### config.mk
export PLATFORM = ihp-sg13g2
export DESIGN_NAME = main_fsm
export DESIGN_NICKNAME = d
export VERILOG_FILES = /design/src/rtl/riscv_ctrl_pkg.sv /design/src/rtl/instr_dec.sv /design/src/rtl/main_fsm.sv
export SDC_FILE = /design/constraint.sdc
export NUM_CORES = 1
export LEC_CHECK = 0
export BUFFER_PORTS_ARGS = -buffer_cell sg13g2_buf_2
export CORE_AREA = 20 20 85 88
export CTS_BUF_LIST = sg13g2_buf_2
export DETAILED_ROUTE_END_ITERATION = 10
export DIE_AREA = 0 0 105 108
export GPL_TIMING_DRIVEN = 0
export PLACE_DENSITY_LB_ADDON = 0.15
export SLEW_MARGIN = 20
export SYNTH_ARGS = -nofsm -noshare
export SYNTH_HDL_FRONTEND = slang
export SYNTH_SLANG_ARGS = --single-unit
### constraint.sdc
create_clock -name clk -period 1.07 [get_ports clk]
set_clock_uncertainty 0.2 [all_clocks]
set_input_delay 0.0535 -clock clk [delete_from_list [all_inputs] [get_ports clk]]
set_output_delay 0.0535 -clock clk [all_outputs]
set_load 0.02 [all_outputs]
### src/rtl/riscv_ctrl_pkg.sv
// Shared definitions for the RV32I multicycle controller: states, opcodes and
// datapath select encodings.
package riscv_ctrl_pkg;

   typedef enum logic [3:0] {
      S_FETCH    = 4'd0,
      S_DECODE   = 4'd1,
      S_MEMADR   = 4'd2,
      S_MEMREAD  = 4'd3,
      S_MEMWB    = 4'd4,
      S_MEMWRITE = 4'd5,
      S_EXECUTER = 4'd6,
      S_EXECUTEI = 4'd7,
      S_ALUWB    = 4'd8,
      S_JAL      = 4'd9,
      S_BEQ      = 4'd10,
      S_ILLEGAL  = 4'd11
   } state_e;

   localparam logic [6:0] OP_LW  = 7'b0000011;
   localparam logic [6:0] OP_SW  = 7'b0100011;
   localparam logic [6:0] OP_R   = 7'b0110011;
   localparam logic [6:0] OP_I   = 7'b0010011;
   localparam logic [6:0] OP_JAL = 7'b1101111;
   localparam logic [6:0] OP_BEQ = 7'b1100011;

   localparam logic [1:0] ALUSRCA_PC    = 2'b00;
   localparam logic [1:0] ALUSRCA_OLDPC = 2'b01;
   localparam logic [1:0] ALUSRCA_RS1   = 2'b10;

   localparam logic [1:0] ALUSRCB_RS2  = 2'b00;
   localparam logic [1:0] ALUSRCB_IMM  = 2'b01;
   localparam logic [1:0] ALUSRCB_FOUR = 2'b10;

   localparam logic [1:0] RESULTSRC_ALUOUT    = 2'b00;
   localparam logic [1:0] RESULTSRC_DATA      = 2'b01;
   localparam logic [1:0] RESULTSRC_ALURESULT = 2'b10;

   localparam logic [1:0] ALUOP_ADD   = 2'b00;
   localparam logic [1:0] ALUOP_SUB   = 2'b01;
   localparam logic [1:0] ALUOP_FUNCT = 2'b10;

   localparam logic [1:0] IMMSRC_I = 2'b00;
   localparam logic [1:0] IMMSRC_S = 2'b01;
   localparam logic [1:0] IMMSRC_B = 2'b10;
   localparam logic [1:0] IMMSRC_J = 2'b11;

endpackage

### src/rtl/instr_dec.sv
// Opcode to immediate-format decoder; purely combinational so the pipelined
// core can reuse it in its decode stage.
module instr_dec
   import riscv_ctrl_pkg::*;
(
   input  logic [6:0] op,
   output logic [1:0] immsrc
);

   always_comb begin
      immsrc = IMMSRC_I;
      case (op)
         OP_SW:   immsrc = IMMSRC_S;
         OP_BEQ:  immsrc = IMMSRC_B;
         OP_JAL:  immsrc = IMMSRC_J;
         default: immsrc = IMMSRC_I;
      endcase
   end

endmodule

### src/rtl/main_fsm.sv
// Multicycle RV32I control FSM: sequences fetch/decode/execute/memory/writeback
// and drives the datapath selects and write strobes.
//
// state      | meaning
// FETCH      | read instruction at PC, PC += 4 on mem_ready
// DECODE     | read registers, compute branch/jump target into ALUOut
// MEMADR     | compute load/store address rs1 + imm
// MEMREAD    | load data read, waits for mem_ready
// MEMWB      | write loaded data to rd
// MEMWRITE   | store write request held until mem_ready
// EXECUTER   | register-register ALU operation
// EXECUTEI   | register-immediate ALU operation
// ALUWB      | write ALUOut to rd
// JAL        | PC <= target, compute OldPC + 4 for the link
// BEQ        | compare rs1/rs2, take branch when zero
// ILLEGAL    | unknown opcode trap, left only by reset
module main_fsm
   import riscv_ctrl_pkg::*;
#(
   parameter bit ILLEGAL_HALT = 1'b1
) (
   input  logic       clk,
   input  logic       reset,
   input  logic [6:0] op,
   input  logic       zero,
   input  logic       mem_ready,
   output logic       pcwrite,
   output logic       adrsrc,
   output logic       memwrite,
   output logic       irwrite,
   output logic [1:0] resultsrc,
   output logic [1:0] alusrca,
   output logic [1:0] alusrcb,
   output logic [1:0] aluop,
   output logic [1:0] immsrc,
   output logic       regwrite,
   output logic       illegal_instr,
   output logic       instr_done
);

   state_e     state_q, state_d;
   logic       illegal_q, illegal_d;

   logic       pcupdate, branch;
   logic       adrsrc_c, memwrite_c, irwrite_c, regwrite_c, done_c;
   logic [1:0] resultsrc_c, alusrca_c, alusrcb_c, aluop_c;

   instr_dec u_instr_dec (
      .op     (op),
      .immsrc (immsrc)
   );

   always_ff @(posedge clk or posedge reset) begin
      if (reset) begin
         state_q   <= S_FETCH;
         illegal_q <= 1'b0;
      end else begin
         state_q   <= state_d;
         illegal_q <= illegal_d;
      end
   end

   always_comb begin
      state_d     = state_q;
      illegal_d   = illegal_q;
      pcupdate    = 1'b0;
      branch      = 1'b0;
      adrsrc_c    = 1'b0;
      memwrite_c  = 1'b0;
      irwrite_c   = 1'b0;
      regwrite_c  = 1'b0;
      done_c      = 1'b0;
      resultsrc_c = 2'b00;
      alusrca_c   = 2'b00;
      alusrcb_c   = 2'b00;
      aluop_c     = 2'b00;
      case (state_q)
         S_FETCH: begin
            alusrca_c   = ALUSRCA_PC;
            alusrcb_c   = ALUSRCB_FOUR;
            aluop_c     = ALUOP_ADD;
            resultsrc_c = RESULTSRC_ALURESULT;
            irwrite_c   = mem_ready;
            pcupdate    = mem_ready;
            if (mem_ready) state_d = S_DECODE;
         end
         S_DECODE: begin
            alusrca_c = ALUSRCA_OLDPC;
            alusrcb_c = ALUSRCB_IMM;
            aluop_c   = ALUOP_ADD;
            case (op)
               OP_LW, OP_SW: state_d = S_MEMADR;
               OP_R:         state_d = S_EXECUTER;
               OP_I:         state_d = S_EXECUTEI;
               OP_JAL:       state_d = S_JAL;
               OP_BEQ:       state_d = S_BEQ;
               default: begin
                  illegal_d = 1'b1;
                  if (ILLEGAL_HALT) begin
                     state_d = S_ILLEGAL;
                  end else begin
                     state_d = S_FETCH;
                     done_c  = 1'b1;
                  end
               end
            endcase
         end
         S_MEMADR: begin
            alusrca_c = ALUSRCA_RS1;
            alusrcb_c = ALUSRCB_IMM;
            aluop_c   = ALUOP_ADD;
            state_d   = op[5] ? S_MEMWRITE : S_MEMREAD;
         end
         S_MEMREAD: begin
            adrsrc_c    = 1'b1;
            resultsrc_c = RESULTSRC_ALUOUT;
            if (mem_ready) state_d = S_MEMWB;
         end
         S_MEMWB: begin
            resultsrc_c = RESULTSRC_DATA;
            regwrite_c  = 1'b1;
            done_c      = 1'b1;
            state_d     = S_FETCH;
         end
         S_MEMWRITE: begin
            adrsrc_c    = 1'b1;
            resultsrc_c = RESULTSRC_ALUOUT;
            memwrite_c  = 1'b1;
            if (mem_ready) begin
               done_c  = 1'b1;
               state_d = S_FETCH;
            end
         end
         S_EXECUTER: begin
            alusrca_c = ALUSRCA_RS1;
            alusrcb_c = ALUSRCB_RS2;
            aluop_c   = ALUOP_FUNCT;
            state_d   = S_ALUWB;
         end
         S_EXECUTEI: begin
            alusrca_c = ALUSRCA_RS1;
            alusrcb_c = ALUSRCB_IMM;
            aluop_c   = ALUOP_FUNCT;
            state_d   = S_ALUWB;
         end
         S_ALUWB: begin
            resultsrc_c = RESULTSRC_ALUOUT;
            regwrite_c  = 1'b1;
            done_c      = 1'b1;
            state_d     = S_FETCH;
         end
         S_JAL: begin
            alusrca_c   = ALUSRCA_OLDPC;
            alusrcb_c   = ALUSRCB_FOUR;
            aluop_c     = ALUOP_ADD;
            resultsrc_c = RESULTSRC_ALUOUT;
            pcupdate    = 1'b1;
            state_d     = S_ALUWB;
         end
         S_BEQ: begin
            alusrca_c   = ALUSRCA_RS1;
            alusrcb_c   = ALUSRCB_RS2;
            aluop_c     = ALUOP_SUB;
            resultsrc_c = RESULTSRC_ALUOUT;
            branch      = 1'b1;
            done_c      = 1'b1;
            state_d     = S_FETCH;
         end
         S_ILLEGAL: begin
            state_d = S_ILLEGAL;
         end
         default: begin
            // unused encodings look like FETCH but never strobe
            alusrca_c   = ALUSRCA_PC;
            alusrcb_c   = ALUSRCB_FOUR;
            aluop_c     = ALUOP_ADD;
            resultsrc_c = RESULTSRC_ALURESULT;
            state_d     = S_FETCH;
         end
      endcase
   end

   // Reset must silence strobes immediately, not one edge later.
   assign pcwrite       = ~reset & (pcupdate | (branch & zero));
   assign irwrite       = ~reset & irwrite_c;
   assign memwrite      = ~reset & memwrite_c;
   assign regwrite      = ~reset & regwrite_c;
   assign instr_done    = ~reset & done_c;
   assign adrsrc        = ~reset & adrsrc_c;
   assign resultsrc     = reset ? RESULTSRC_ALURESULT : resultsrc_c;
   assign alusrca       = reset ? ALUSRCA_PC : alusrca_c;
   assign alusrcb       = reset ? ALUSRCB_FOUR : alusrcb_c;
   assign aluop         = reset ? ALUOP_ADD : aluop_c;
   assign illegal_instr = illegal_q;

endmodule

# --- Word level (Yosys, flattened, before mapping) ---
# Cells that the tools add are included.
totals:
  regBits: 5
  latch_bits: 0
  ram_bits: 0
  rom_bits: 0
  in_bits: 11
  output_inout_bits: 17
  elab_cells: 70
  n_memories: 0
op_classes:
  addsub: 0
  mul: 0
  div: 0
  magnitude_cmp: 0
  eq_ne: 20
  shift: 0
  muxes: 23
  n_bitwise: 10
  n_reduce_logical: 15
ops:
  columns: ["operator", "n"]
  rows:
  - ["$pmux W4 S7", 1]
  - ["$pmux W4 S5", 1]
  - ["$eq A4 B3 Y1 const B", 4]
  - ["$eq A4 B4 Y1 const B", 4]
  - ["$pmux W2 S2", 4]
  - ["$eq A7 B6 Y1 const B", 2]
  - ["$eq A7 B7 Y1 const B", 2]
  - ["$mux W4", 3]
  - ["$reduce_or A10 Y1", 1]
  - ["$reduce_or A2 Y1", 5]
  - ["$reduce_or A3 Y1", 3]
  - ["$eq A4 B2 Y1 const B", 2]
  - ["$mux W2", 4]
  - ["$and A1 B1 Y1", 7]
  - ["$eq A7 B2 Y1 const B", 1]
  - ["$eq A7 B5 Y1 const B", 1]
  - ["$reduce_or A7 Y1", 1]
  - ["$mux W1", 6]
  - ["$ne A2 B2 Y1 const B", 3]
  - ["$pmux W2 S3", 1]
  - ["$reduce_or A6 Y1", 1]
  - ["$eq A4 B1 Y1 const B", 1]
  - ["$logic_not A4 Y1", 1]
  - ["$pmux W1 S2", 2]
  - ["other kinds (6)", 7]

# --- Depth between registers and ports, before layout ---
# Gate-level depths: netlist of run 1.
logic_depth:
  ltp_word: 5
  mapped_depth: 5
  mapped_depth_nobuf: 5

# --- Cells and area by module ---
# A second synthesis of run 1 with hierarchy kept.
unflattened:
  cells_unflattened: 98
  area_unflattened_um2: 1148.5
modules_own_cells:
  columns: ["module", "n_inst", "cells_per_inst", "area_per_inst_um2", "seq_area_each_um2"]
  rows:
  - ["main_fsm", 1, 90, 1070.5, 244.9]
  - ["instr_dec", 1, 8, 78.0, 0.0]

# --- Least setup slack after synthesis of run 1 ---
# OpenSTA, ideal clock, no wires.
synth_timing:
  kind: "register -> output"
  startpoint: "register state_q[2]"
  endpoint: "output port alusrcb[0]"
  arrival_ps: 753
  required_time_ps: 817
  path_slack_ps: 63
  stages_incl_launch_ff: 5
  path_buffers: 1
  cell_sequence: "dfrbpq_1 -> buf_2 -> xnor2_1 -> a21oi_1 -> nor3_1"
synth_between:
  elab_chain_cells: 4
  word_cells_on_any_way: 14
  classes_between: "eq/ne (10); mux (2); reduce/logical (2)"
synth_rtl:
  columns: ["element", "line_no", "text"]
  rows:
  - ["start, declared", "main_fsm.sv:41", "state_e state_q, state_d;"]
  - ["start signal, assigned", "main_fsm.sv:58", "state_q <= state_d;"]
  - ["$eq A4 B3 Y1 (tied with other cells)", "main_fsm.sv:77", "case (state_q)"]
  - ["$reduce_or A7 Y1 (no line) / $reduce_or A3 Y1 (equally long branches)", null, null]
  - ["$pmux W2 S2 (*)", "main_fsm.sv:77", null]
  - ["$mux W2 (*)", "main_fsm.sv:192", "assign alusrcb = reset ? ALUSRCB_FOUR : alusrcb_c;"]
  - ["end, declared", "main_fsm.sv:33", "output logic [1:0] alusrcb,"]
# Every way passes the cells marked *; elsewhere a longest branch is shown, timed or not.

# --- Worst setup path in the final report of run 1 ---
layout_timing:
  startpoint: "register state_q[2]"
  endpoint: "output port regwrite"
layout_between:
  elab_chain_cells: 4
  word_cells_on_any_way: 5
  classes_between: "eq/ne (2); mux (1); bitwise (1); reduce/logical (1)"
layout_rtl:
  columns: ["element", "line_no", "text"]
  rows:
  - ["$eq A4 B4 Y1 / $eq A4 B3 Y1 (equally long branches)", "main_fsm.sv:77", null]
  - ["$reduce_or A2 Y1 (no line) (*)", null, null]
  - ["$mux W1 (*)", "main_fsm.sv:77", null]
  - ["$and A1 B1 Y1 (*)", "main_fsm.sv:187", "assign regwrite = ~reset & regwrite_c;"]
  - ["end, declared", "main_fsm.sv:36", "output logic regwrite,"]
# Marked as above.

==> results of run 1 <==
through the flow:
stage | setup slack [ps] | area [µm²] | util | TNS, ps
6_report | -81.70 | 1774 | 0.4261 | -713.2
5_1_grt | -180.9 | 1774 | 0.4261 | -1797
4_1_cts | -93.68 | 1709 | 0.4105 | -734.2
3_5_place_dp | -123.5 | 1295 | 0.3111 | -587.5
3_3_place_gp | -71.35 | 1259 | 0.3024 | -148.7
2_1_floorplan | 63.39 | 1014 | - | 0
cell usage in the layout, fill, tap and decap left out:
| cell | n |
|---|---|
| nand4_1 | 1 |
| a21oi_1 | 3 |
| and3_1 | 2 |
| a21oi_2 | 2 |
| xnor2_1 | 2 |
| nor2_1 | 6 |
| buf_8 | 6 |
| nand3_1 | 1 |
| dlygate4sd3_1 | 3 |
| dfrbpq_1 | 1 |
| nor2_2 | 2 |
| inv_1 | 7 |
| nor4_1 | 4 |
| and2_1 | 2 |
| o21ai_1 | 14 |
| nand2b_2 | 2 |
| buf_16 | 3 |
| nor2b_2 | 1 |
| nand2b_1 | 8 |
| nor3_1 | 6 |
| dfrbpq_2 | 4 |
| nand2_1 | 4 |
| nor3_2 | 5 |
| buf_2 | 33 |
| a221oi_1 | 1 |
| and4_1 | 1 |
| buf_1 | 17 |
| or2_1 | 1 |
| a22oi_1 | 3 |
power groups by stage:
stage	sequential, mW	combinational (mW)	clock [mW]
floorplan	0.387	0.575	0
global placement	0.408	0.798	0
detailed placement	0.406	0.819	0
CTS	0.410	1.27	0.114
global route	0.422	1.45	0.120
finish	0.413	1.35	0.109
flip-flops by register name (all words and copies together) (netlist names):
signal / cells
state_q: 4
illegal_instr: 1
area by class of cell:
cell class / instances / area share
Multi-Input combinational cell: 71 / 0.4141
Timing Repair Buffer: 54 / 0.3579
Sequential cell: 5 / 0.1421
Buffer: 5 / 0.04908
Inverter: 6 / 0.01840
Clock buffer: 3 / 0.01534
Clock inverter: 1 / 0.003067
routing by layer:
layer   track usage  routed length, µm
Metal2       0.1062               1919
Metal3      0.06185               1354
Metal4            0                 86
Metal5            0                  0
how the worst min path moves through the flow:
stage / slack (ps) / from / end / depth (start not counted)
final: 20 / op[5] / state_q[0]$_DFFE_PP0P_ / 4
after global routing: 40 / op[5] / state_q[0]$_DFFE_PP0P_ / 4
after CTS: 10 / op[1] / state_q[1]$_DFFE_PP0P_ / 4
after detailed placement: 70 / illegal_instr$_DFFE_PP0P_ / illegal_instr$_DFFE_PP0P_ / 2
after global placement: 70 / illegal_instr$_DFFE_PP0P_ / illegal_instr$_DFFE_PP0P_ / 2
after floorplan: 4 / mem_ready / state_q[0]$_DFFE_PP0P_ / 2
worst max-delay path: stages (launching register included):
cell and delay [ps]:
dfrbpq_2 210, buf_8 90, buf_1 80, xnor2_1 100, nor4_1 130, buf_2 140
kinds of logic after synthesis:
family,synth area share
xor gates and xnor gates,0.02863
AOI/OAI and AO/OA,0.2164
and+or+nand+nor,0.4401
buffers and inverters,0.07335
DFF,0.2415
repair_timing:
| item | 4_1_cts | 5_1_grt |
|---|---|---|
| pin swaps | 10 | 7 |
| hold buffers | 3 | 0 |
| gates resized for setup | 27 | 6 |
| setup endpoints to repair | 16 | 17 |
| hold endpoints to repair | 3 | 0 |
| setup buffers | 18 | 2 |
==> reports/metrics.yaml, run 1 <==
status: "complete, but fails checks"
violations: "negative setup slack"
switchingPower_mw: 0.7348
placed_cells_incl_taps: 119
grt_overflow_total: 0
die_h_um: 108
drv_fanout: 0
rr_endpoint: "state_q[0]$_DFFE_PP0P_"
fin_cells: 145
viasPerCell: 5.538
grt_pass1_vias: 828
grt_pass1_wl_mm: 5.191
crit_path_start_kind: "flop"
clk_latency_ps: 150
grt_start_max_net_pins: 9
maxSlewHeadroom: 0.9287
irDropWorstVdd_v: 0.005555
num_rows: 17
total_power_mw: 1.876
hold_slack_ps: 21.56
max_cap_violations: 0
layout.nets: 157
worstHoldPathType: "input port to flop"
worst_slack_ps: -81.70
crit_start: "state_q[2]$_DFFE_PP0P_"
crit_type: "flop to output pin"
critPathCaptureType: "output pin"
clock_power_share: 0.058
clock_sink_count: 5
multi_input_area_um2: 734.8
fmax_mhz: 868.3
reg2reg_from: "state_q[2]$_DFFE_PP0P_"
worst-path-max-fanout: 4
die-width_um: 105
yosysWarnings: 1
finalHoldViolCount: 0
finalSetupViolCount: 15
vias: 803
syn_area_per_cell_um2: 11.66
synth_top_area_share: 0.2415
layout_min_cycle_time_ps: 1152
r2r_cells: 7
routed_wl_mm: 3.360
grt_use_total: 0.04080
syn_inst: 87
dieArea_mm2: 0.01134
n_tap_cell: 0
ant_nets: 0
regArea_um2: 252.2
io_buffer_count: 27
internal_power_mw: 1.141
root_buffer: "buf_2"
reg2reg_slack_ps: -10
min_period_over_period: 1.076
syn_area_mm2: 0.001014
seq_area_frac_synth: 0.2415
drt-wirelength-per-cell_um: 23.17
first_pass_iters: 4
dp_hpwl_mm: 2.399
power_density_mw_per_mm2: 1057
tightestPinTransition_ps: 178.9
synth_top_flop_cell: "dfrbpq_1"
drcViolationCount: 0
antenna_found_initial: 0
syn-num-nets: 98
drt_iter0_markers: 69
place.gp.congestion: 0.5148
p_leak_nw: 159.2
synthToLayoutAreaGrowth_pct: 74.95
p_sw_frac: 0.3917
ys_top_cells_by_area: "dfrbpq_1 24%, o21ai_1 13%, nor3_1 8.1%"
p_comb_frac: 0.722
start_util: 0.2436
synth.top_cells.by_count: "14 x o21ai_1, 9 x nor3_1, 8 x nand2b_1, 8 x nor2_1, 6 x inv_1"
yosysTopAreaCell: "dfrbpq_1"
slew_viol_final: 0
yosysMostFrequentCell: "o21ai_1"
synthDistinctLibCells: 23
cts_buffers: 3
clockBufferDepth: 2
cts_tree: "done"
ys_seq_elements: 5
path_clk_slew_ps: 40
crit_end: "regwrite"
worstPathArrival_ps: 900
rsz0062_at_grt: "true"
io_pins: 28
core-area_mm2: 0.004164
pwr-share-seq: 0.220
required_ps: 820
drive_gt1_frac: 0.4000
diodes: 0
fill_cells: 290
h-tree-depth: 1
Power figures use the tool's default switching activity.
==> inputs of run 2 (changes only) <==
CORE_AREA = 20 20 83 86   (was 20 20 85 88)
DIE_AREA = 0 0 103 106   (was 0 0 105 108)
==> run 2 against run 1 <==
  * The run still ends with negative setup slack unresolved
  * Routed wire length is 2.6% higher
  * Sequential share of layout area is 0.12 points higher
  * Power is 0.17% lower
  * Count of clock-buffer cells in the layout stayed put
  * Largest cell class unchanged
==> reports/metrics.yaml, run 2 (synthesis gave the netlist of run 1 again) <==
status: "complete, but fails checks"  # unchanged
violations: "negative setup slack"  # unchanged
clock_sink_count: 5  # unchanged
synthToLayoutAreaGrowth_pct: 73.52  # was 74.95%
vias: 843  # was 803
drt-wirelength-per-cell_um: 24.10  # was 23.17 µm
drt_iter0_markers: 80  # was 69
layout_common_cells: "33 x buf_2, 14 x o21ai_1, 14 x buf_1"  # was 33 x buf_2, 17 x buf_1, 14 x o21ai_1
io_buffer_count: 27  # unchanged
h-tree-depth: 1  # unchanged
cp.depth: 5  # unchanged
first_pass_iters: 4  # unchanged
antenna_found_initial: 0  # unchanged
place.gp.congestion: 0.5145  # was 0.5148
crit_path_start_kind: "flop"  # unchanged
path_clk_slew_ps: 40  # about the same
viasPerCell: 5.895  # was 5.538
cts_tree: "done"  # unchanged
power_density_mw_per_mm2: 1064  # was 1057 mW/mm²
maxSlewHeadroom: 0.9230  # was 0.9287
path_delay_family: "buffers and inverters"  # unchanged
worst_slack_ps: -97.05  # was -81.70 ps
fin_cells: 143  # was 145
min_period_over_period: 1.091  # was 1.076
grt_use_total: 0.04210  # was 0.04080
rsz0062_at_grt: "true"  # unchanged
clk_latency_ps: 150  # about the same
crit_top_cell: "buf_2"
pwr-share-seq: 0.221  # was 0.220
finalSetupViolCount: 14  # was 15
max_stage_delay_ps: 220  # was 210 ps
critical_path.cell_chain: "buf_2 > nand2b_2 > buf_4 > nor4_1 > buf_2"  # was buf_8 > buf_1 > xnor2_1 > nor4_1 > buf_2
crit_type: "flop to output pin"  # unchanged
largest_register_ffs: 4  # unchanged
fmax_mhz: 856.9  # was 868.3 MHz
io_pins: 28  # unchanged
grt_pass1_vias: 841  # was 828
layout_min_cycle_time_ps: 1167  # was 1152 ps
routed_wl_mm: 3.446  # was 3.360 mm
layout.nets: 155  # was 157
r2r_cells: 7  # unchanged
clock_power_share: 0.059  # was 0.058
p_leak_nw: 140.7  # was 159.2 nW
slew_viol_final: 0  # unchanged
worst-path-buf-inv: 3  # unchanged
finalHoldViolCount: 0  # unchanged
drcViolationCount: 0  # unchanged
required_ps: 820  # about the same
crit_start: "state_q[2]$_DFFE_PP0P_"  # unchanged
crit_end: "resultsrc[0]"  # was regwrite
timing.setup.tns_ps: -848.4  # was -713.2 ps
worst-path-max-fanout: 6  # was 4
dp_hpwl_mm: 2.363  # was 2.399 mm
die_h_um: 106  # was 108 µm
core-area_mm2: 0.003774  # was 0.004164 mm²
dp_slack_ps: -111.7  # was -123.5 ps
dieArea_mm2: 0.01092  # was 0.01134 mm²
reg2reg_from: "state_q[2]$_DFFE_PP0P_"  # unchanged
num_rows: 16  # was 17
clockBufferDepth: 2  # unchanged
regMostFlops: "state_q"  # unchanged
placed_cells_incl_taps: 119  # unchanged
rr_endpoint: "state_q[0]$_DFFE_PP0P_"  # unchanged
root_buffer: "buf_2"  # unchanged
drv_fanout: 0  # unchanged
grt_pass1_wl_mm: 5.133  # was 5.191 mm
internal_power_mw: 1.125  # was 1.141 mW
cp_slowest_cell: "dfrbpq_2"  # unchanged
worstPathArrival_ps: 910  # was 900 ps
p_comb_frac: 0.720  # was 0.722
drive_gt1_frac: 0.4196  # was 0.4000
max_cap_violations: 0  # unchanged
worstHoldPathType: "input port to flop"  # unchanged
cts_buffers: 3  # unchanged
die-width_um: 103  # was 105 µm
n_tap_cell: 0  # unchanged
reg2reg_slack_ps: -70  # was -10 ps
critPathCaptureType: "output pin"  # unchanged
p_sw_frac: 0.3991  # was 0.3917
switchingPower_mw: 0.7475  # was 0.7348 mW
layout_commonest_cell: "buf_2"  # unchanged
start_util: 0.2688  # was 0.2436
diodes: 0  # unchanged
grt_start_max_net_pins: 9  # unchanged
grt_overflow_total: 0  # unchanged
irDropWorstVdd_v: 0.007384  # was 0.005555 V
tightestPinTransition_ps: 193.0  # was 178.9 ps
ant_nets: 0  # unchanged
[run 2: cell count changes in the layout (fill, tap and decap cells not counted)]
cell   before  now
inv_2       0    1
buf_8       6    5
buf_4       0    2
inv_1       7    6
buf_1      17   14
[run 2: layer usage]
layer   global-route usage  up-vias  routed length [µm]
Metal5                   0        -                   0
Metal4                   0        0                 120
Metal3             0.06057       28                1336
Metal2              0.1163      394                1989
Metal1                   -      421                   -
[run 2: power by group through the flow]
stage | Clock [mW] | Sequential (mW) | Combinational, mW
after floorplan | 0 | 0.387 | 0.575
after global placement | 0 | 0.408 | 0.796
after detailed placement | 0 | 0.406 | 0.816
after CTS | 0.112 | 0.409 | 1.16
after global routing | 0.118 | 0.423 | 1.44
final | 0.110 | 0.414 | 1.35
[run 2: area by class of cell]
class / count / area [µm²]
fill: 235 / 2014
inverter: 6 / 34.47
buffer: 5 / 87.09
timing repair buffer: 52 / 618.7
multi-input combinational: 71 / 734.8
clock inverter: 1 / 5.443
sequential: 5 / 252.2
clock buffer: 3 / 27.22
[run 2: worst min path at each step]
stage | startpoint | to | slack (ps) | depth (start not counted)
after floorplan | mem_ready | state_q[0]$_DFFE_PP0P_ | 4 | 2
after global placement | illegal_instr$_DFFE_PP0P_ | illegal_instr$_DFFE_PP0P_ | 70 | 2
after detailed placement | illegal_instr$_DFFE_PP0P_ | illegal_instr$_DFFE_PP0P_ | 70 | 2
after CTS | op[5] | state_q[0]$_DFFE_PP0P_ | 20 | 4
after global routing | op[1] | state_q[1]$_DFFE_PP0P_ | 60 | 4
final | op[1] | state_q[1]$_DFFE_PP0P_ | 20 | 4
[run 2: stage by stage]
stage	cell area, µm²	util	power [mW]	hold WS [ps]
after floorplan	1014	-	0.9623	4.217
after global placement	1259	0.3337	1.204	73.57
after detailed placement	1295	0.3433	1.222	71.89
after CTS	1633	0.4327	1.686	17.01
after global routing	1760	0.4663	1.978	59.60
final	1760	0.4663	1.873	21.63
[run 2: what timing repair did]
item,4_1_cts,5_1_grt
endpoints found under the hold margin,3,0
gates resized for setup,24,10
setup endpoints to repair,16,17
hold buffers,3,0
setup buffers,11,6
pin swaps,4,14
[run 2: worst min-delay path, stage by stage]
cell and delay (ps):
buf_2 60, nand4_1 60, o21ai_1 80, o21ai_1 40
==> inputs of run 3 (changes only) <==
==> constraint.sdc (replaced) <==
create_clock -name clk -period 1.07 [get_ports clk]
set_clock_uncertainty 0.2 [all_clocks]
set_input_delay 0.1605 -clock clk [delete_from_list [all_inputs] [get_ports clk]]
set_output_delay 0.1605 -clock clk [all_outputs]
set_load 0.02 [all_outputs]
==> run 3 against run 2 <==
  * The flow still finishes with violations (negative setup slack)
  * Global-route usage is 0.43 points higher
  * Critical path type unchanged
  * Utilization grew 7.8 points
  * Design area grew 17%
  * Highest routed layer unchanged
  * Clock power fell by 5%
  * Non-clock buffer count up 24
  * First-iteration DRC count decreased by 40%
  * Via count grew 8.3%
  * Routed wire length up 9.6%
==> reports/metrics.yaml, run 3 (synthesis gave the netlist of run 1 again) <==
grt_start_max_net_pins: 9  # unchanged
cts_tree: "done"  # unchanged
path_clk_slew_ps: 40  # about the same
wl_metal3_mm: 1.606  # was 1.336 mm
layout_common_cells: "37 x buf_1, 33 x buf_2, 14 x o21ai_1"  # was 33 x buf_2, 14 x o21ai_1, 14 x buf_1
layout_min_cycle_time_ps: 1288  # was 1167 ps
worstHoldPathCells: 2  # was 4
largest_register_ffs: 4  # unchanged
hold_end: "illegal_instr$_DFFE_PP0P_"  # was state_q[1]$_DFFE_PP0P_
drcViolationCount: 0  # unchanged
r2r_cells: 7  # unchanged
violations: "negative setup slack"  # unchanged
clockBufferDepth: 2  # unchanged
status: "complete, but fails checks"  # unchanged
reg2reg_from: "state_q[1]$_DFFE_PP0P_"  # was state_q[2]$_DFFE_PP0P_
dieArea_mm2: 0.01092  # unchanged
crit_start: "state_q[1]$_DFFE_PP0P_"  # was state_q[2]$_DFFE_PP0P_
required_ps: 710  # was 820 ps
placed_cell_area_mm2: 0.001306  # was 0.001295 mm²
routed_wl_mm: 3.778  # was 3.446 mm
regMostFlops: "state_q"  # unchanged
final_area_mm2: 0.002054  # was 0.001760 mm²
fmax_mhz: 776.3  # was 856.9 MHz
synthToLayoutAreaGrowth_pct: 102.5  # was 73.52%
drt-wirelength-per-cell_um: 22.62  # was 24.10 µm
vias: 913  # was 843
h-tree-depth: 1  # unchanged
place.gp.congestion: 0.5143  # was 0.5145
start_util: 0.2688  # unchanged
reg2reg_slack_ps: -160  # was -70 ps
total_power_mw: 2.130  # was 1.873 mW
p_leak_nw: 127.1  # was 140.7 nW
drt_iter0_markers: 48  # was 80
grt_pass1_wl_mm: 5.695  # was 5.133 mm
cts_buffers: 3  # unchanged
io_buffer_count: 27  # unchanged
worst_slack_ps: -218.1  # was -97.05 ps
grt_pass1_vias: 948  # was 841
antenna_found_initial: 0  # unchanged
grt_use_total: 0.04643  # was 0.04210
min_period_over_period: 1.204  # was 1.091
finalSetupViolCount: 19  # was 14
crit_type: "flop to output pin"  # unchanged
crit_path_start_kind: "flop"  # unchanged
worstHoldPathType: "flop to flop"  # was input port to flop
core-area_mm2: 0.003774  # unchanged
n_tap_cell: 0  # unchanged
critical_path.cell_chain: "buf_8 > buf_16 > buf_1 > nor2_1 > a22oi_1 > nor2_2 > buf_8"  # was buf_2 > nand2b_2 > buf_4 > nor4_1 > buf_2
wl_metal2_mm: 2.111  # was 1.989 mm
clock_sink_count: 5  # unchanged
fill_cells: 213  # was 235
cp_slowest_cell: "dfrbpq_2"  # unchanged
crit_top_cell: "buf_8"  # was buf_2
diodes: 0  # unchanged
clk_latency_ps: 140  # was 150 ps
worstPathArrival_ps: 930  # was 910 ps
ant_nets: 0  # unchanged
num_rows: 16  # unchanged
finalHoldViolCount: 0  # unchanged
slew_viol_final: 0  # unchanged
rsz0062_at_grt: "true"  # unchanged
layout_commonest_cell: "buf_1"  # was buf_2
die_h_um: 106  # unchanged
max_stage_delay_ps: 210  # was 220 ps
grt_overflow_total: 0  # unchanged
metal4_length_um: 61  # was 120 µm
fin_util: 0.5442  # was 0.4663
dp_hpwl_mm: 2.358  # was 2.363 mm
maxSlewHeadroom: 0.9294  # was 0.9230
die-width_um: 103  # unchanged
root_buffer: "buf_2"  # unchanged
tightestPinTransition_ps: 177.1  # was 193.0 ps
critPathCaptureType: "output pin"  # unchanged
layout.nets: 179  # was 155
drive_gt1_frac: 0.4251  # was 0.4196
max_cap_violations: 0  # unchanged
drv_fanout: 0  # unchanged
power_density_mw_per_mm2: 1037  # was 1064 mW/mm²
io_pins: 28  # unchanged
viasPerCell: 5.467  # was 5.895
min-delay-start: "illegal_instr$_DFFE_PP0P_"  # was op[1]
rr_endpoint: "state_q[2]$_DFFE_PP0P_"  # was state_q[0]$_DFFE_PP0P_
first_pass_iters: 4  # unchanged
worst-path-max-fanout: 6  # unchanged
irDropWorstVdd_v: 0.006827  # was 0.007384 V
run 3: stage by stage:
step | hold WS, ps | setup slack (ps) | std cells | setup TNS, ps
after floorplan | 111.2 | -20.29 | 87 | -62.56
after global placement | 75.60 | -116.9 | 114 | -897.8
after detailed placement | 75.55 | -216.8 | 119 | -2093
after CTS | 87.25 | -174.2 | 155 | -2249
after global routing | 102.9 | -270.3 | 167 | -3920
final | 82.11 | -218.1 | 167 | -2911
run 3: how the worst max path moves through the flow:
stage | end | slack [ps] | cells past startpoint
after detailed placement | alusrcb[0] | -220 | 6
after floorplan | pcwrite | -20 | 5
after global routing | adrsrc | -270 | 6
final | instr_done | -220 | 7
after CTS | alusrcb[0] | -170 | 6
after global placement | instr_done | -120 | 6
run 3: routing by layer:
metal | vias up | GRT usage | part of all wire
Metal1 | 473 | - | -
Metal2 | 422 | 0.1251 | 0.56
Metal3 | 18 | 0.06912 | 0.43
Metal4 | 0 | 0 | 0.016
Metal5 | - | 0 | 0
run 3: where the power goes:
part / internal [mW] / switching [mW]
clock: 0.0577 / 0.0469
sequential: 0.359 / 0.0661
combinational: 0.876 / 0.725
total: 1.29 / 0.838
run 3: worst max-delay path, delay by kind of cell, from the launching register on:
family	cells	cell delay (ps)
AND/OR/NAND/NOR	2	150
flip-flops	1	210
buffers and inverters	4	330
AO/OA/AOI/OAI	1	90
run 3: layout make-up:
| cell class | count | area, µm² | area share |
|---|---|---|---|
| timing repair buffer | 76 | 847.3 | 0.4125 |
| multi-input combinational | 71 | 785.6 | 0.3825 |
| sequential | 5 | 252.2 | 0.1228 |
| buffer | 5 | 101.6 | 0.04947 |
| inverter | 6 | 34.47 | 0.01678 |
| clock buffer | 3 | 27.22 | 0.01325 |
| clock inverter | 1 | 5.443 | 0.002650 |
run 3: repair_timing:
item / 4_1_cts / 5_1_grt
endpoints found under the setup margin: 20 / 21
setup buffers: 34 / 13
hold buffers: 0 / 0
resized for setup: 40 / 9
pin swaps: 14 / 14
